**config.mk**
```make
export PLATFORM = ihp-sg13g2
export DESIGN_NAME = muldiv_seq
export DESIGN_NICKNAME = d
export VERILOG_FILES = /design/src/rtl/muldiv_seq.sv
export SDC_FILE = /design/constraint.sdc
export NUM_CORES = 2
export LEC_CHECK = 0
export BUFFER_PORTS_ARGS = -buffer_cell sg13g2_buf_2
export CAP_MARGIN = 15
export CORE_MARGIN = 25
export CORE_UTILIZATION = 25
export DETAILED_ROUTE_END_ITERATION = 8
export GPL_TIMING_DRIVEN = 1
export SYNTH_ARGS = -nofsm -noshare
export SYNTH_HDL_FRONTEND = slang
export SYNTH_SLANG_ARGS = --single-unit
```
**constraint.sdc**
```tcl
create_clock -name i_clk -period 5.8 [get_ports i_clk]
set_input_delay 0.29 -clock i_clk [delete_from_list [all_inputs] [get_ports i_clk]]
set_output_delay 0.29 -clock i_clk [all_outputs]
set_load 0.1 [all_outputs]
```
**src/rtl/muldiv_seq.sv**
```systemverilog
// Sequential M-extension unit: multi-cycle multiply and radix-2 restoring divide
// behind a single-entry valid/ready request/result handshake.
module muldiv_seq #(
   parameter int XLEN       = 32,
   parameter int MUL_CYCLES = 2
) (
   input  logic            i_clk,
   input  logic            i_rst_n,
   input  logic            i_req_valid,
   output logic            o_req_ready,
   input  logic [31:0]     i_instr,
   input  logic [XLEN-1:0] i_op_a,
   input  logic [XLEN-1:0] i_op_b,
   input  logic            i_flush,
   output logic            o_res_valid,
   input  logic            i_res_ready,
   output logic [XLEN-1:0] o_result,
   output logic            o_busy
);

   localparam int CW = $clog2(XLEN + 1);
   localparam int PW = 2 * XLEN + 2;

   typedef enum logic [1:0] {S_IDLE, S_MUL, S_DIV, S_DONE} state_t;

   state_t          r_state, w_state_nxt;
   logic [XLEN-1:0] r_a, r_b, r_quo, r_rem, r_result;
   logic [2:0]      r_f3;
   logic [CW-1:0]   r_cnt;

   // request decode and divide bypass detection on the incoming operands
   logic            w_is_m, w_accept, w_in_sgn, w_div0, w_ovf, w_bypass;
   logic [2:0]      w_in_f3;
   logic [XLEN-1:0] w_byp_res, w_a_mag_in;

   assign w_is_m     = (i_instr[6:0] == 7'b0110011) && (i_instr[31:25] == 7'b0000001);
   assign w_accept   = i_req_valid && (r_state == S_IDLE) && !i_flush && w_is_m;
   assign w_in_f3    = i_instr[14:12];
   assign w_in_sgn   = ~w_in_f3[0];
   assign w_div0     = (i_op_b == '0);
   assign w_ovf      = w_in_sgn && (i_op_a == {1'b1, {(XLEN-1){1'b0}}}) && (i_op_b == '1);
   assign w_bypass   = w_in_f3[2] && (w_div0 || w_ovf);
   assign w_byp_res  = w_div0 ? (w_in_f3[1] ? i_op_a : '1) : (w_in_f3[1] ? '0 : i_op_a);
   assign w_a_mag_in = (w_in_sgn && i_op_a[XLEN-1]) ? -i_op_a : i_op_a;

   // divide iteration on magnitudes; quotient bits shift in where dividend bits shift out
   logic            w_sgn, w_ge;
   logic [XLEN-1:0] w_b_mag, w_quo_nxt, w_q_fin, w_r_fin, w_div_res;
   logic [XLEN:0]   w_shift, w_diff, w_rem_nxt;

   assign w_sgn     = ~r_f3[0];
   assign w_b_mag   = (w_sgn && r_b[XLEN-1]) ? -r_b : r_b;
   assign w_shift   = {r_rem, r_quo[XLEN-1]};
   assign w_diff    = w_shift - {1'b0, w_b_mag};
   assign w_ge      = ~w_diff[XLEN];
   assign w_rem_nxt = w_ge ? w_diff : w_shift;
   assign w_quo_nxt = {r_quo[XLEN-2:0], w_ge};
   assign w_q_fin   = (w_sgn && (r_a[XLEN-1] ^ r_b[XLEN-1])) ? -w_quo_nxt : w_quo_nxt;
   assign w_r_fin   = (w_sgn && r_a[XLEN-1]) ? -w_rem_nxt[XLEN-1:0] : w_rem_nxt[XLEN-1:0];
   assign w_div_res = r_f3[1] ? w_r_fin : w_q_fin;

   // one wide signed multiply covers all four variants by choosing the operand extension
   logic [PW-1:0]   w_ma, w_mb, w_prod;
   logic [XLEN-1:0] w_mul_res;

   assign w_ma      = {{(XLEN+2){(r_f3[1:0] != 2'b11) & r_a[XLEN-1]}}, r_a};
   assign w_mb      = {{(XLEN+2){~r_f3[1] & r_b[XLEN-1]}}, r_b};
   assign w_prod    = w_ma * w_mb;
   assign w_mul_res = (r_f3[1:0] == 2'b00) ? w_prod[XLEN-1:0] : w_prod[2*XLEN-1:XLEN];

   logic w_unused;
   assign w_unused = ^{i_instr[24:15], i_instr[11:7], w_prod[PW-1:2*XLEN], w_rem_nxt[XLEN], r_f3[2]};

   logic            w_ld_res;
   logic [XLEN-1:0] w_res_nxt;

   always_ff @(posedge i_clk or negedge i_rst_n) begin
      if (!i_rst_n) r_state <= S_IDLE;
      else          r_state <= w_state_nxt;
   end

   always_comb begin
      w_state_nxt = r_state;
      w_ld_res    = 1'b0;
      w_res_nxt   = '0;
      case (r_state)
         S_IDLE: begin
            if (w_accept) begin
               if (!w_in_f3[2]) begin
                  w_state_nxt = S_MUL;
               end else if (w_bypass) begin
                  w_state_nxt = S_DONE;
                  w_ld_res    = 1'b1;
                  w_res_nxt   = w_byp_res;
               end else begin
                  w_state_nxt = S_DIV;
               end
            end
         end
         S_MUL: begin
            if (r_cnt == CW'(MUL_CYCLES - 1)) begin
               w_state_nxt = S_DONE;
               w_ld_res    = 1'b1;
               w_res_nxt   = w_mul_res;
            end
         end
         S_DIV: begin
            if (r_cnt == CW'(XLEN - 1)) begin
               w_state_nxt = S_DONE;
               w_ld_res    = 1'b1;
               w_res_nxt   = w_div_res;
            end
         end
         S_DONE: begin
            if (i_res_ready) w_state_nxt = S_IDLE;
         end
         default: w_state_nxt = S_IDLE;
      endcase
      if (i_flush) begin
         w_state_nxt = S_IDLE;
         w_ld_res    = 1'b0;
      end
   end

   always_ff @(posedge i_clk or negedge i_rst_n) begin
      if (!i_rst_n) begin
         r_a      <= '0;
         r_b      <= '0;
         r_f3     <= '0;
         r_quo    <= '0;
         r_rem    <= '0;
         r_cnt    <= '0;
         r_result <= '0;
      end else begin
         if (w_ld_res) r_result <= w_res_nxt;
         if (!i_flush && (r_state == S_MUL || r_state == S_DIV) && w_state_nxt == r_state)
            r_cnt <= r_cnt + CW'(1);
         else
            r_cnt <= '0;
         if (w_accept) begin
            r_a   <= i_op_a;
            r_b   <= i_op_b;
            r_f3  <= w_in_f3;
            r_rem <= '0;
            r_quo <= w_a_mag_in;
         end else if (r_state == S_DIV && !i_flush) begin
            r_rem <= w_rem_nxt[XLEN-1:0];
            r_quo <= w_quo_nxt;
         end
      end
   end

   assign o_req_ready = (r_state == S_IDLE);
   assign o_busy      = (r_state != S_IDLE);
   assign o_res_valid = (r_state == S_DONE);
   assign o_result    = r_result;

endmodule

```
==> results.txt <==
The type of origin of the critical path was a flop. The final setup violation count came out at 2. Count of pins over their slew limit: 0. After detailed routing, the number of remaining DRC violations is 0.

The tools report the initial antenna violation count as 5. The pre-CTS setup slack is -276 ps. After routing, the total negative slack on setup checks comes to -144 ps. Excluding fillers, the count of instances in the completed layout stands at 12,900. The run gives 71.3% as the worst max-slew margin expressed relative to the limit. The number of cells produced by synthesis is 11,600. Setup repair after global routing could not meet its margin everywhere. The pin count of the biggest net entering global routing was 17; the routed length per instance was 26.1 µm. After detailed routing, the wire length on Metal2 is 160,000 µm. The analysis attributes to cell leakage a power of 23,300 nW. The tools report the floorplan core area as 501,000 µm².

Counting I/O delays and the setup requirement, the final critical path takes 5900 ps. The number of clock sinks is 170. The flow ran to the end, but the final reports show violations. For this block, the initial DRC count from the detailed router was 5,354. The clock reaches the later pin of the worst-skew pair after 290 ps. The run gives 5 as the number of optimization iterations in the first detailed-route pass. After detailed placement, the design holds a cell count of 12,600.

TritonCTS built the clock tree. The total number of tap cells came out at 0. The largest single stage delay on the critical path is 280 ps. The number of global-route vias before repair is 73,100.

For the total number of placement rows, the log shows 187. The die is 760 µm tall. Count of maximum capacitance violations: 0. Dividing total power by cell area gives a power density of 31.5 nW/µm². For the number of endpoints with negative hold slack in the final report, the log shows 0. The simple logic cell fraction of the synthesized area is 30.4%, and the die footprint is 578,000 µm². The worst-path maximum fanout was 8. IR analysis of the VDD net gives a maximum drop of 8.81 mV. The upper clock frequency limit is 0.169 GHz, and the number of top-level design ports is 136. The horizontal die dimension is 760 µm, and the post-route cell area is 138,000 µm². Input and output buffers added on the ports amount to 120. Detailed routing placed a total of 150,000 µm of wire on Metal3.

The unique cell type count in the Yosys netlist was 36; the fill cell instance count of the final layout was 35,300. The kind of capture point of the worst setup path was a flop. Hold is met by 226 ps. The transition time at the pin with the least slew margin is 720 ps, and the final antenna diode count is 0. Clock tree synthesis inserted a total of 49 buffers. The logs give 0 for the remaining antenna violation count and 0 for the total grt overflow.

By startpoint and endpoint, the worst setup path is classified as reg -> reg. The final reports fail on max-fanout violations, negative setup slack. The largest individual stage delay along the critical path comes from the cell xnor2_1. Each instance of the synthesized netlist takes up on average 10.9 µm².

Clock skew on the completed layout was measured at 8.33 ps. Share of cells above drive strength 1: 6.95%. For this configuration, the core starts out at a cell density of 25.1%. The post-route fraction of the period consumed by the critical path works out to 102%. The wire length of the first global-routing pass is 500,000 µm. For the number of max-fanout violations in the final report, the log shows 1.

The number of levels in the clock H-tree was 5. In the routed layout, each cell is associated on average with a via count of 6.21. The number of warnings issued by yosys was 1. Weighted congestion at the end of routability-driven global placement: 0.521. The tools report the net count of the mapped netlist as 11,700. The class of the worst hold path was in -> async. The fraction of the mapped netlist area in compound gates was 20.7%; the data arrival time of the critical path was 6080 ps. Once placement finished, the instance area stood at 132,000 µm².

The HPWL after detailed placement is 289,000 µm. In the detailed route, the total length drawn on Metal4 is 26,500 µm. Most frequent cell on the critical path: o21ai_1. The tree is rooted in a buf_16.

The total power is 4.34 mW. Measured against the total synthesized area, the mux share comes to 1.55%. Global-route total usage across every layer: 7.11%.

In this design, the largest share of critical-path delay is due to compound AO/OA/AOI/OAI gates. Combinational family with the most area after synthesis: simple AND/OR/NAND/NOR gates. The part of the Yosys area used for sequential elements is 6.61%, and the maximum buffer depth of the clock tree is 3. The parity-gate share of the synthesized area counting xor and xnor cells was 27.3%.

The synthesized cell area was 126,000 µm²; the hold-fix buffer count after cts was 0. The area growth from synthesis to layout is 9.31%. For the worst setup path, the data required time is 5980 ps. After clock tree synthesis, the clock-pin slew on the worst setup and hold paths is 20 ps. For this block, the via count after detailed routing is 80,200. Counting flops and latches in the post-synthesis netlist gives 170. The final wirelength came out at 337,000 µm.

At the end of the flow, the number of nets in the layout was 13,000. The utilization after layout was 27.5%. The setup slack after layout is -100 ps, and the combined buffer and inverter count along the critical path is 15.
## final timing paths
kind	slack [ps]	cells after the start	start	end
worst max-delay path	-100	48	r_a[5]$_DFFE_PN0P_	o_result[19]$_DFFE_PN0P_
worst min-delay path	230	1	i_rst_n	r_quo[19]$_DFFE_PN0P_
worst max register to register	-100	48	r_a[5]$_DFFE_PN0P_	o_result[19]$_DFFE_PN0P_
worst min register to register	280	2	o_result[23]$_DFFE_PN0P_	o_result[23]$_DFFE_PN0P_
max in group asynchronous	4110	6	i_rst_n	r_b[4]$_DFFE_PN0P_
min in group i_clk	230	3	i_op_b[30]	r_b[30]$_DFFE_PN0P_
## Yosys cell counts
| cell | n | share of area, % |
|---|---|---|
| and3_1 | 82 | 0.83 |
| buf_16 | 2 | 0.072 |
| buf_4 | 200 | 2.3 |
| or2_1 | 231 | 1.7 |
| buf_2 | 220 | 1.6 |
| buf_8 | 157 | 2.9 |
| a22oi_1 | 309 | 2.7 |
| nor2_1 | 776 | 4.5 |
| nand2_2 | 5 | 0.043 |
| buf_1 | 944 | 5.4 |
| nand4_1 | 296 | 2.6 |
| nand3_1 | 251 | 1.8 |
| mux2_1 | 108 | 1.6 |
| nand2_1 | 1874 | 11 |
| or4_1 | 23 | 0.26 |
| and3_2 | 1 | 0.010 |
| or3_1 | 109 | 1.1 |
| xnor2_1 | 1772 | 20 |
| inv_1 | 260 | 1.1 |
| and4_1 | 42 | 0.48 |
| a221oi_1 | 97 | 1.1 |
| o21ai_1 | 1249 | 9.0 |
| a21oi_1 | 697 | 5.0 |
| a21oi_2 | 5 | 0.058 |
| nor3_1 | 141 | 1.0 |
| and2_1 | 314 | 2.3 |
| dfrbpq_1 | 170 | 6.6 |
| nand3b_1 | 45 | 0.45 |
| nor4_1 | 43 | 0.37 |
| nor2b_1 | 127 | 0.91 |
| nor4_2 | 4 | 0.069 |
| a21o_1 | 284 | 2.9 |
| xor2_1 | 599 | 6.9 |
| nand2b_1 | 174 | 1.3 |
| or3_2 | 1 | 0.012 |
| nor3_2 | 4 | 0.052 |
## per-layer routing
metal	vias to the layer above	track usage, %	part of all wire (%)
Metal5	-	0.0573	0.32
Metal4	77	0.544	7.9
Metal3	3107	11.7	44
Metal2	36200	16.6	47
Metal1	40800	-	-
## power by group
group          internal (mW)  switching, mW
clock                   1.23          0.496
sequential              1.57         0.0204
combinational          0.399          0.595
## kinds of logic after synthesis
| kind of cell | count (synthesis) |
|---|---|
| AND/OR/NAND/NOR | 4543 |
| AO/OA/AOI/OAI | 2641 |
| XOR/XNOR | 2371 |
| buffers and inverters | 1783 |
| flip-flops | 170 |
| multiplexers | 108 |
## what timing repair did
action / 4_1_cts / 5_1_grt
setup endpoints to repair: 14 / 25
pin swaps: 146 / 316
resized for setup: 75 / 166
setup buffers: 140 / 189
## layout make-up
type / instances / area (µm²) / area share, %
inverters: 260 / 1420 / 1.03
multi-input cells: 9663 / 101000 / 73.5
flip-flops and latches: 170 / 8360 / 6.06
repair buffers: 2773 / 24500 / 17.8
clock buffers: 49 / 2220 / 1.61
clock inverters: 10 / 54.4 / 0.0395
## placed cells by master (no fill, tap or decap), types with 127 or more instances in the layout
cell type	count
a21oi_1	655
dfrbpq_1	155
nand4_1	296
a22oi_1	309
or2_1	229
nand2b_1	173
xnor2_1	1772
inv_1	269
nor2_1	767
o21ai_1	1249
nand2_1	1851
and2_1	311
nand3_1	251
a21o_1	283
buf_1	2059
nor2b_1	127
xor2_1	599
buf_2	452
nor3_1	131
buf_8	156
## flip-flops by register name, indices dropped and copies added (netlist names)
name	cells
r_rem	32
r_f3	2
r_quo	32
r_state	2
o_result	32
r_a	32
r_cnt	6
r_b	32
Power figures use the tool's default switching activity.
